==> config.mk <==
export PLATFORM = asap7
export DESIGN_NAME = pwm_mixer
export DESIGN_NICKNAME = d
export VERILOG_FILES = /design/src/rtl/pwm_mixer.sv
export SDC_FILE = /design/constraint.sdc
export NUM_CORES = 1
export LEC_CHECK = 0
export BUFFER_PORTS_ARGS = -buffer_cell BUFx2_ASAP7_75t_R
export CAP_MARGIN = 20
export CORE_MARGIN = 2
export CORE_UTILIZATION = 32
export CORNER = TC
export CTS_BUF_LIST = BUFx4_ASAP7_75t_R BUFx8_ASAP7_75t_R
export DETAILED_ROUTE_END_ITERATION = 6
export MAX_ROUTING_LAYER = M5
export PLACE_DENSITY_LB_ADDON = 0.25
export SLEW_MARGIN = 20
export SYNTH_ARGS = -nofsm -noshare
export SYNTH_HDL_FRONTEND = slang
export SYNTH_SLANG_ARGS = --single-unit
==> constraint.sdc <==
# times in ps, capacitances in fF
create_clock -name clk -period 1460 [get_ports clk]
set_clock_uncertainty 10 [all_clocks]
set_input_delay 219 -clock clk [delete_from_list [all_inputs] [get_ports clk]]
set_output_delay 219 -clock clk [all_outputs]
set_load 3 [all_outputs]
==> src/rtl/pwm_mixer.sv <==
// Multi-channel PWM audio mixer: double-buffered per-channel samples, saturating
// attenuated mix and a registered PWM output whose duty updates only at period wrap.
module pwm_mixer #(
  parameter int WIDTH    = 8,
  parameter int CHANNELS = 4,
  parameter int PRESCALE = 1
) (
  input  logic                      clk,
  input  logic                      rst_n,
  input  logic [CHANNELS*WIDTH-1:0] sample_in,
  input  logic [CHANNELS-1:0]       sample_valid,
  input  logic [CHANNELS-1:0]       ch_enable,
  input  logic [1:0]                gain_shift,
  input  logic                      clear_ovf,
  output logic                      pwm_out,
  output logic                      period_start,
  output logic [CHANNELS-1:0]       sample_ack,
  output logic                      overflow
);

  localparam int PW = (PRESCALE > 1) ? $clog2(PRESCALE) : 1;
  // Three guard bits hold the sum of up to eight full-scale channels.
  localparam int SW = WIDTH + 3;
  localparam logic [WIDTH-1:0] CNT_MAX = '1;
  localparam logic [PW-1:0]    PRE_MAX = PW'(PRESCALE - 1);

  logic [PW-1:0]       prescaler;
  logic [WIDTH-1:0]    cnt;
  logic [WIDTH-1:0]    duty;
  logic [WIDTH-1:0]    stage  [CHANNELS];
  logic [WIDTH-1:0]    active [CHANNELS];
  logic [CHANNELS-1:0] staged;

  logic                tick;
  logic                wrap;
  logic [SW-1:0]       sum;
  logic [SW-1:0]       shifted;
  logic                saturate;
  logic [WIDTH-1:0]    duty_next;

  assign tick = (prescaler == PRE_MAX);
  assign wrap = tick && (cnt == CNT_MAX);

  // The mix sees each channel's value as it will be after this wrap's transfer.
  // NOTE: every always_comb output gets a default before any branch, so no latch is inferred.
  always_comb begin
    sum = '0;
    for (int i = 0; i < CHANNELS; i++) begin
      if (ch_enable[i]) begin
        sum = sum + SW'(staged[i] ? stage[i] : active[i]);
      end
    end
    shifted   = sum >> gain_shift;
    saturate  = (shifted > SW'(CNT_MAX));
    duty_next = saturate ? CNT_MAX : shifted[WIDTH-1:0];
  end

  // NOTE: sequential state uses non-blocking assignments so every register samples pre-edge values.
  always_ff @(posedge clk) begin
    if (!rst_n) begin
      prescaler    <= '0;
      cnt          <= '0;
      staged       <= '0;
      duty         <= '0;
      pwm_out      <= 1'b0;
      period_start <= 1'b0;
      sample_ack   <= '0;
      overflow     <= 1'b0;
      // NOTE: the sample buffers are small flop arrays, reset so an aborted period leaves nothing behind.
      for (int i = 0; i < CHANNELS; i++) begin
        stage[i]  <= '0;
        active[i] <= '0;
      end
    end else begin
      prescaler    <= tick ? '0 : prescaler + 1'b1;
      if (tick) begin
        cnt <= wrap ? '0 : cnt + 1'b1;
      end
      pwm_out      <= (cnt < duty);
      period_start <= wrap;
      sample_ack   <= wrap ? staged : '0;

      if (wrap) begin
        duty <= duty_next;
      end

      if (wrap && saturate) begin
        overflow <= 1'b1;
      end else if (clear_ovf) begin
        overflow <= 1'b0;
      end

      // A load coinciding with wrap re-stages for the next period while the old stage transfers.
      for (int i = 0; i < CHANNELS; i++) begin
        if (wrap && staged[i]) begin
          active[i] <= stage[i];
        end
        if (sample_valid[i]) begin
          stage[i]  <= sample_in[i*WIDTH +: WIDTH];
          staged[i] <= 1'b1;
        end else if (wrap) begin
          staged[i] <= 1'b0;
        end
      end
    end
  end

endmodule

Word-level counts from Yosys, hierarchy flattened:

Memory sizes are Yosys's and may differ from the RTL's.
Cells that the tools add are included.

* add/subtract/negate cells: 5
* $lt $le $gt $ge: 2
* equal/unequal tests: 1
* shifts and indexed selects: 1
* multiplexer cells: 50
* bitwise operators: 9
* reductions and logical operators: 13

Operators by type and width (number)
* 8-bit two-way mux: 15
* 11-bit by 8-bit adder with 11-bit output: 3
* 11-bit two-way mux: 3
* 1-bit two-way mux: 32
* 11-bit by 8-bit > comparator with 1-bit output (second input constant): 1
* 11-bit by 2-bit >> shifter with 11-bit output: 1
* 2-bit nonzero test: 5
* 8-bit by 1-bit adder with 8-bit output (second input constant): 1
* 8-bit equality test (second input constant): 1
* 8-bit < comparator: 1
* 1-bit bitwise OR: 8
* 1-bit logical AND: 6
* 2-bit AND reduction: 2
* 1-bit adder (second input constant): 1
* 1-bit inverter: 1

* register bits: 28
* memory bits (writable): 64
* bits of input ports: 45
* output and inout bits: 7
* logic and storage cells: 94
* memories: 2

Memory list
* active: depth 4, bits a word 8, rd ports 4, clocked after memory_dff 0, wr ports 4, line 31 `logic [WIDTH-1:0] active [CHANNELS];`
* stage: depth 4, bits a word 8, rd ports 4, clocked after memory_dff 0, wr ports 4, line 30 `logic [WIDTH-1:0] stage [CHANNELS];`

Longest topological paths before layout:

Gate-level depths: netlist (run 1).
An unclocked memory read counts as a cell.

* depth after elaboration: 13
* gate-level depth with buffers: 32
* mapped depth without buffers: 29

Worst setup path after synthesis (run 1):

Ideal clock, no wire load.

* path kind: input to register
* from: input port ch_enable[1]
* to: register duty[5]
* library setup time: 5.7 ps
* arrival time: 981.5 ps
* data required time: 1444.3 ps
* slack: 462.8 ps
* cell stages on the path: 28
* buffers on the path: 3
* path through: BUFx2 > BUFx2 > AND2x2 > XNOR2x2 > INVx1 > OA211x2 > FAx1 > FAx1 > INVx1 > FAx1 > INVx1 > FAx1 > XNOR2x2 > AND2x2 > OR4x1 > AND4x1 > BUFx2 > MAJx2 > MAJx2 > INVx1 > FAx1 > OR2x2 > XOR2x2 > XNOR2x2 > AO21x1 > OA31x2 > AO32x1 > AO21x2

* cells in the longest elaborated chain, start to end: 8

RTL lines
* from (decl): line 12 `input logic [CHANNELS-1:0] ch_enable,`
* 11-bit two-way mux *: line 49 `if (ch_enable[i]) begin`
* 11-bit by 8-bit adder with 11-bit output: line 50 `sum = sum + SW'(staged[i] ? stage[i] : active[i]);`
* 11-bit two-way mux *: line 49
* 11-bit by 8-bit adder with 11-bit output: line 50
* 11-bit two-way mux *: line 49
* 11-bit by 2-bit >> shifter with 11-bit output *: line 53 `shifted = sum >> gain_shift;`
* 11-bit by 8-bit > comparator with 1-bit output: line 54 `saturate = (shifted > SW'(CNT_MAX));`
* 8-bit two-way mux *: line 55 `duty_next = saturate ? CNT_MAX : shifted[WIDTH-1:0];`
* to (signal assigned): line 84 `duty <= duty_next;`
* to (decl): line 29 `logic [WIDTH-1:0] duty;`

Mark *: on every way between the ends. The rest lies on a longest branch, timed or not.
A chain may end at the register's enable or synchronous reset.

Worst setup path after layout (run 1):

* from: input port ch_enable[0]
* to: register duty[4]

* cells in the longest elaborated chain, start to end: 10

RTL lines (line)
* 8-bit two-way mux *: 49
* 11-bit by 8-bit adder with 11-bit output: 50
* 11-bit two-way mux *: 49
* 11-bit by 8-bit adder with 11-bit output: 50
* 11-bit two-way mux *: 49
* 11-bit by 8-bit adder with 11-bit output: 50
* 11-bit two-way mux *: 49
* 11-bit by 2-bit >> shifter with 11-bit output *: 53
* 11-bit by 8-bit > comparator with 1-bit output: 54
* 8-bit two-way mux *: 55

Marked as above.

==> results of run 1 <==
## report_power, final
| group | switching, uW | internal [uW] | total (uW) | leakage (uW) |
|---|---|---|---|---|
| logic | 28.4 | 25.6 | 54.1 | 0.0517 |
| registers | 3.70 | 76.3 | 80.0 | 0.0205 |
| clock network | 29.9 | 14.6 | 44.6 | 0.00206 |
| total | 62.1 | 116 | 179 | 0.0742 |
## critical path, delay by kind of cell
family / cells / cell delay [ps]
compound gates: 7 / 196
xor+xnor: 1 / 44
fa+ha+maj: 9 / 284
buf+inv: 6 / 116
simple gates: 6 / 178
## cells in the final DEF (no fill, tap or decap), types with 4 or more instances in the layout
cell      synthesis  layout
DFFHQNx1         92      92
NAND2x1          71      71
INVx1            65      65
BUFx2            33      51
AND2x2           46      46
OR3x1            45      45
OA211x2          44      44
OAI21x1          38      38
AO21x1           32      32
AND3x1           19      19
AOI21x1          18      18
OR2x2            14      14
XNOR2x2          13      13
MAJx2            13      13
FAx1             13      13
OA21x2           12      12
NOR2x1           11      11
AO221x1          10      10
AND4x1            9       9
BUFx4             0       9
OR4x1             8       8
OAI22x1           5       5
XOR2x2            5       5
AND5x1            4       4
AO22x1            4       4
AO21x2            4       4
## worst paths after layout
| kind | startpoint | slack, ps | end |
|---|---|---|---|
| worst max-delay path | ch_enable[0] | 469 | duty[4] |
| worst min-delay path | stage[0][4] | 38 | active[0][4] |
| worst max register to register | staged[0] | 513 | duty[4] |
| worst min register to register | stage[0][4] | 38 | active[0][4] |
## sequential cells by signal, summed over array words and instances (netlist names)
register      count
stage            32
cnt               8
overflow          1
duty              8
sample_ack        4
prescaler         1
pwm_out           1
active           32
period_start      1
staged            4
## metal layers
metal / up-vias / wire length (um) / global-route usage (%)
M1: 2317 / - / -
M2: 3112 / 671 / 10.8
M3: 190 / 805 / 10.1
M4: 37 / 104 / 1.81
M5: 0 / 52 / 1.37
M6: 0 / 0 / -
M7: - / 0 / -
## area by class of cell
cell class / instances / area [um2]
Sequential cell: 92 / 26.8
Fill cell: 1218 / 167
Inverter: 68 / 3.09
Tie cell: 1 / 0.0437
Multi-Input combinational cell: 464 / 50.8
Timing Repair Buffer: 52 / 3.81
Tap cell: 118 / 3.44
Clock buffer: 9 / 0.919
Clock inverter: 7 / 1.62
## cell families after synthesis
family	count (synthesis)	synth area share, %
AO/OA/AOI/OAI	184	26.1
adder cells (fa/ha/maj)	26	5.19
AND/OR/NAND/NOR	235	25.4
buffers and inverters	107	7.62
XOR/XNOR	19	3.64
flip-flops	92	31.9
other	1	0.0520
## stage by stage
step / cells / hold WS [ps] / util (%) / power [uW] / instance area (um2)
after detailed placement: 795 / 41.7 / 34.2 / 137 / 88.0
after global placement: 795 / 41.3 / 34.2 / 137 / 88.0
final: 811 / 37.8 / 35.2 / 179 / 90.5
after CTS: 811 / 38.5 / 35.2 / 180 / 90.5
after global routing: 811 / 40.3 / 35.2 / 186 / 90.5
after floorplan: 664 / 39.5 / - / 133 / 84.0
==> results.md, run 1 <==
- Routed length per instance: 2.01 um
- Async set or reset register ratio after synthesis: 0%
- RSZ-0062 raised after global routing: no
- Standard-cell row count: 59
- NumNets Final: approximately 750
- Sequential area share after synthesis: 31.9%
- Largest net degree at the start of global routing: 49
- Top cell type's share of synthesized area: 31.9%
- Final worst slack: around 470 ps
- Leading area contributor after synthesis: DFFHQNx1
- DP Worst Slack: 401 ps
- Most used cell along the critical path: FAx1
- RePlAce Congestion: 0.590
- Setup TNS: 0 ps
- Ports: 52
- Area of the core: about 260 um2
- Post-synth top cells: 92 x DFFHQNx1, 71 x NAND2x1, 65 x INVx1
- Largest vdd supply drop: 529 uV
- Total Die Area: 408 um2
- Starting Density: 32.7%
- CTS root buffer: BUFx4
- Cell count after synthesis: between 600 and 700
- Tmin final: roughly 990 ps
- Post-synth top flop: DFFHQNx1
- Count of cell types in the netlist: 47
- Register bit total from synthesis: 92
- Worst-case clock buffer depth: 2
- TritonCTS clock tree: built
- Status: complete, no violations
- Vias in the first global route: 5501
- Critical path class: primary input to register
- PwrDens: between 1500 and 2000 nW/um2
- Global-route usage over all layers: 6.44%
- Iter 0 DRT Violations: 153
- Max-cap viol count: 0
- Syn. warnings: 1
- Clock buffer count from CTS: 9
- Antenna Nets Post-Route: 0
- Post-CTS Hold Buffers: 0
- Final-report max-slew violation count: 0
- Synth top area cells: DFFHQNx1 32%, NAND2x1 7.4%, OA211x2 6.1%
- Count leader, synth: DFFHQNx1
- # Post-CTS Setup Buffers: 0
- DR DRC count: 0
- Global route total overflow: 0
- Worst rel slew slack: 47.3%
- CTS H-Tree Depth: 3
- Final hold vios: 0
- Area grow syn2layout: 7.70%
- Crit path launch type: primary input
- Worst stage delay on the critical path: 50 ps
- Hold path cells: 1
- CP endpoint kind: register
- Clock Pin Slew Worst Setup and Hold Paths: slightly above 30 ps
- Fmax: between 1000 and 1500 MHz
- Fin crit share: 67.9%
- Via count: 5656
- Post-Syn Area: about 84 um2
- Slowest stage cell, crit path: FAx1
- Port Buffer Count: 51
- CTS resizes: 0
- Clk Latency, worst-skew pair: slightly below 70 ps
- Leakage Power: roughly 0.074 uW
- # diodes: 0
- Final setup viols: 0
- DP HPWL: 1300 um
- Syn avg cell area: ~0.13 um2
- Hold WC Path Type: register to register
- Die height: 20.2 um
- Share of cells above drive strength 1: 33.8%
- Total Wirelength: 1630 um
- Worst Reg-to-Reg Cells: 28
- CP max FO: 8
- CP Data Required Time: around 1500 ps
- Die W: 20.2 um
- Worst-Margin Slew: about 170 ps
- Data arrival, critical path: 1044 ps
- Via density: 6.97
- Pre-Repair DR Iteration Count: 4
- CTS sink count: 92
- Syn_nets: 722
- Global-route wire length before repair: 2670 um
Power figures use the tool's default switching activity.
==> inputs of run 2 (changes only) <==
ABC_AREA = 1   (was not set)
clock period = 910 ps   (was 1460 ps; I/O delays follow)
==> results.md, run 2 <==
- Status: complete, no violations
- Via density: between 6 and 7
- Standard-cell row count: 57
- RePlAce Congestion: 0.612
- Most common cell after layout, fill and taps aside: INVx1
- Tmin final: 859 ps
- Area of the core: 239 um2
- Post-synth top cells: 113 x INVx1, 92 x DFFHQNx1, 89 x NOR2x1
- Worst stage delay on the critical path: about 90 ps
- Global route total overflow: 0
- Starting Density: 32.7%
- Regs by FF count: active x32, stage x32
- Count leader, synth: INVx1
- Worst-case clock buffer depth: 2
- Die height: 19.6 um
- Register bit total from synthesis: 92
- Area grow syn2layout: 9.06%
- CP Data Required Time: 952 ps
- Post-CTS Hold Buffers: 0
- Synth top area cells: DFFHQNx1 34%, NOR2x1 10%, INVx1 6.3%
- Antenna Nets Post-Route: 0
- Sequential area share after synthesis: ~34%
- Leading area contributor after synthesis: DFFHQNx1
- Worst rel slew slack: 25.9%
- Clk Latency, worst-skew pair: 67 ps
- Total Die Area: 384 um2
- Clock buffer count from CTS: 9
- Largest vdd supply drop: ~730 uV
- Worst-Margin Slew: 237 ps
- Fin crit share: a little over nine tenths
- Hold WC Path Type: register to register
- Data arrival, critical path: 901 ps
- Syn. warnings: 1
- Most used cell along the critical path: FAx1
- # diodes: 0
- Setup TNS: 0 ps
- DP HPWL: 1200 um
- Pre-Repair DR Iteration Count: 4
- Sequential cell area: ~27 um2
- Leakage Power: 0.0709 uW
- CTS root buffer: BUFx4
- PwrDens: 2740 nW/um2
- Vias in the first global route: 5030
- Post-Syn Area: 77.9 um2
- Async set or reset register ratio after synthesis: 0%
- Critical path class: register to register
- Final setup viols: 0
- Cell count after synthesis: 643
- Clock Pin Slew Worst Setup and Hold Paths: 30 ps
- DR DRC count: 0
- Area of the multi-input gates: 43.4 um2
- Most frequent cells in the layout: 113 x INVx1, 91 x DFFHQNx1, 89 x NOR2x1, 51 x BUFx2, 45 x NAND2x1
- Post-synth top flop: DFFHQNx1
- Fmax: 1160 MHz
- Filler cell count: about 1200
- Largest net degree at the start of global routing: 43
- Total Wirelength: 1520 um
- Final-report max-slew violation count: 0
- Top cell type's share of synthesized area: 34.4%
- Global-route wire length before repair: 2450 um
- Routed length per instance: 1.89 um
- Post-layout instance count excluding filler cells: 804
- Iter 0 DRT Violations: 113
- CTS H-Tree Depth: 3
- Final hold vios: 0
- Syn avg cell area: 0.121 um2
- Global-route usage over all layers: around 6.3%
- Port Buffer Count: 51
- Crit path launch type: register
- NumNets Final: 743
- Post-placement cell count: ~800
- Slowest stage cell, crit path: DFFHQNx2
- Syn_nets: 701
- CTS sink count: 92
- Share of cells above drive strength 1: 19.6%
- Die W: 19.6 um
- RSZ-0062 raised after global routing: no
- Ports: 52
- CP endpoint kind: register
- Count of cell types in the netlist: 34
- CP max FO: 17
- Max-cap viol count: 0
- TritonCTS clock tree: built
- Via count: 5251
==> run 2: path summary, 6_finish.rpt <==
kind	start	to	slack [ps]	cells after the start
setup / recovery	staged[0]	duty[4]	51	27
hold / removal	duty[0]	duty[0]	43	1
setup reg to reg	staged[0]	duty[4]	51	27
hold reg to reg	duty[0]	duty[0]	43	1
==> run 2: critical path: cells and delay by family (launching register included) <==
| kind | cells | cell delay (ps) |
|---|---|---|
| adder cells (fa/ha/maj) | 7 | 243 |
| AND/OR/NAND/NOR | 6 | 134 |
| AO/OA/AOI/OAI | 7 | 191 |
| XOR/XNOR | 1 | 40 |
| flip-flops | 1 | 89 |
| buffers and inverters | 6 | 133 |
==> run 2: per-layer routing <==
layer	GRT usage, %	share of wire (%)	wire length (um)
M2	11.5	43	656
M6	-	0	0
M5	2.03	4.6	70
M7	-	0	0
M3	8.69	44	674
M4	1.53	7.5	114
==> run 2: what timing repair did <==
item / 4_1_cts / 5_1_grt
endpoints found under the setup margin: 0 / 4
setup buffers: 0 / 0
gates resized for setup: 0 / 1
==> run 2: area by class of cell <==
cell class,instances,share of cell area [%]
tie cells,1,0.0515
clock inverters,6,0.910
clock buffers,10,1.29
repair buffers,57,4.99
multi-input cells,407,51.1
well taps,114,3.91
flip-flops and latches,92,31.6
inverters,117,6.11
==> run 2: power breakdown <==
group | internal (uW) | switching [uW] | total [uW] | leakage [uW]
clock network | 25.3 | 43.5 | 68.8 | 0.00199
registers | 122 | 3.79 | 126 | 0.0204
logic | 15.0 | 22.8 | 37.8 | 0.0485
==> run 2: logic make-up after synthesis <==
kind of cell | count (synthesis) | synth area share (%)
xor gates and xnor gates | 11 | 2.30
adders and majority gates | 17 | 4.08
buffers and inverters | 143 | 9.73
and+or+nand+nor | 177 | 20.1
AOI/OAI and AO/OA | 202 | 29.3
DFF | 92 | 34.4
other | 1 | 0.0562
==> run 2: stage by stage <==
stage | cell area [um2] | hold WS [ps] | setup slack, ps | total power [uW] | util, %
after global routing | 84.9 | 43.8 | 10.3 | 240 | 35.6
after floorplan | 77.9 | 40.5 | 58.8 | 164 | -
after detailed placement | 83.1 | 43.3 | 18.4 | 169 | 34.8
after CTS | 84.9 | 43.1 | 38.8 | 235 | 35.6
final | 84.9 | 43.0 | 51.1 | 233 | 35.6
after global placement | 83.1 | 43.6 | 28.1 | 169 | 34.8
==> inputs of run 3 (changes only) <==
CTS_BUF_LIST = not set   (was BUFx4_ASAP7_75t_R BUFx8_ASAP7_75t_R)
==> results.md, run 3 (synthesized netlist as in run 2, its figures left out) <==
- Vias in the first global route: between 5000 and 6000
- Post-CTS Hold Buffers: 0
- Largest net degree at the start of global routing: 43
- Setup TNS: 0 ps
- Net Sw Frac: 27.9%
- CTS H-Tree Depth: 3
- TritonCTS clock tree: built
- RSZ-0062 raised after global routing: no
- Most used cell along the critical path: FAx1
- CTS sink count: 92
- Max-cap viol count: 0
- Slowest stage cell, crit path: DFFHQNx2
- Hold Crit Start: duty[0]
- Standard-cell row count: 57
- Pre-Repair DR Iteration Count: 4
- Final setup viols: 0
- Clock power frac: 34.9%
- Share of cells above drive strength 1: between 10% and 20%
- Int Power: 181 uW
- Leakage Power: 0.0721 uW
- CTS resizes: 0
- Tmin final: between 800 and 900 ps
- Die height: between 15 and 20 um
- Part of the power in registers: 50.0%
- # Post-CTS Setup Buffers: 0
- Total Wirelength: 1520 um
- PwrDens: 2940 nW/um2
- Final hold vios: 0
- Worst stage delay on the critical path: 89 ps
- DR DRC count: 0
- Buf+Inv Stages, Crit Path: 6
- Antenna Nets Post-Route: 0
- Worst-Margin Slew: around 240 ps
- Routed length per instance: 1.88 um
- CP top delay family: adder cells
- CP Data Required Time: 952 ps
- CP endpoint kind: register
- Die W: 19.6 um
- Via count: 5292
- M4 wire len: 110 um
- Status: complete, no violations
- CP max FO: 17
- NumNets Final: 743
- Fin crit share: 94.3%
- Total Die Area: 384 um2
- Worst rel slew slack: 26.1%
- Port Buffer Count: 51
- Critical R2R Launch: staged[0]
- Clk Latency, worst-skew pair: ~67 ps
- R2R setup slack: 52 ps
- Most frequent cells in the layout: 113 x INVx1, 91 x DFFHQNx1, 89 x NOR2x1, 51 x BUFx2, 45 x NAND2x1
- Iter 0 DRT Violations: about 110
- Post-layout instance count excluding filler cells: between 800 and 900
- Clock Pin Slew Worst Setup and Hold Paths: 30 ps
- Critical path class: register to register
- Sw Pwr: 70.2 uW
- # diodes: 0
- Crit path launch: staged[0]
- Via density: approximately 6.6
- Crit path launch type: register
- Data arrival, critical path: 900 ps
- Global-route wire length before repair: 2440 um
- Ports: 52
- Area of the core: around 240 um2
- WL M3: 675 um
- Largest vdd supply drop: approximately 730 uV
- Fmax: 1170 MHz
- DP HPWL: 1200 um
- Post-placement cell count: 788
- RePlAce Congestion: 0.612
- Tot Pwr: 252 uW
- CTS root buffer: BUFx4
- Area grow syn2layout: 9.88%
- Starting Density: around 33%
- Final-report max-slew violation count: 0
- Most common cell after layout, fill and taps aside: INVx1
- Worst-case clock buffer depth: 2
- Wl on M2: between 600 and 700 um
- Regs by FF count: active x32, stage x32
- Comb pwr share: 15.0%
- Global-route usage over all layers: approximately 6.3%
- Clock buffer count from CTS: 9
- Global route total overflow: 0
- Hold WC Path Type: register to register
[run 3: cell type report]
cell class | instances | area [um2]
inverters | 117 | 5.19
well taps | 114 | 3.32
repair buffers | 57 | 4.24
tie cells | 1 | 0.0437
clock inverters | 4 | 0.598
fillers | 1168 | 153
flip-flops and latches | 92 | 26.8
clock buffers | 12 | 1.91
multi-input cells | 407 | 43.4
[run 3: power by group through the flow]
stage,clock network [uW],logic (uW),registers (uW)
finish,87.9,37.9,126
global route,92.9,40.2,126
CTS,89.5,38.2,126
detailed placement,0,38.1,131
global placement,0,37.7,131
floorplan,0,34.5,129
[run 3: routing by layer]
metal	vias to the layer above	part of all wire (%)	global-route usage, %
M2	2859	44	11.5
M5	0	4.5	2.03
M7	-	0	-
M4	40	7.3	1.54
M1	2181	-	-
M3	212	45	8.68
M6	0	0	-
[run 3: final timing paths]
path / endpoint / cells past startpoint
min reg2reg: duty[0] / 1
max: duty[4] / 27
min: duty[0] / 1
max reg2reg: duty[4] / 27
[run 3: through the flow]
step	utilization [%]	worst slack (ps)	hold WS, ps	cell area (um2)
5_1_grt	35.9	10.3	43.8	85.6
4_1_cts	35.9	39.1	43.1	85.6
3_5_place_dp	34.8	18.4	43.3	83.1
6_report	35.9	51.7	43.0	85.6
3_3_place_gp	34.8	28.1	43.6	83.1
2_1_floorplan	-	58.8	40.5	77.9
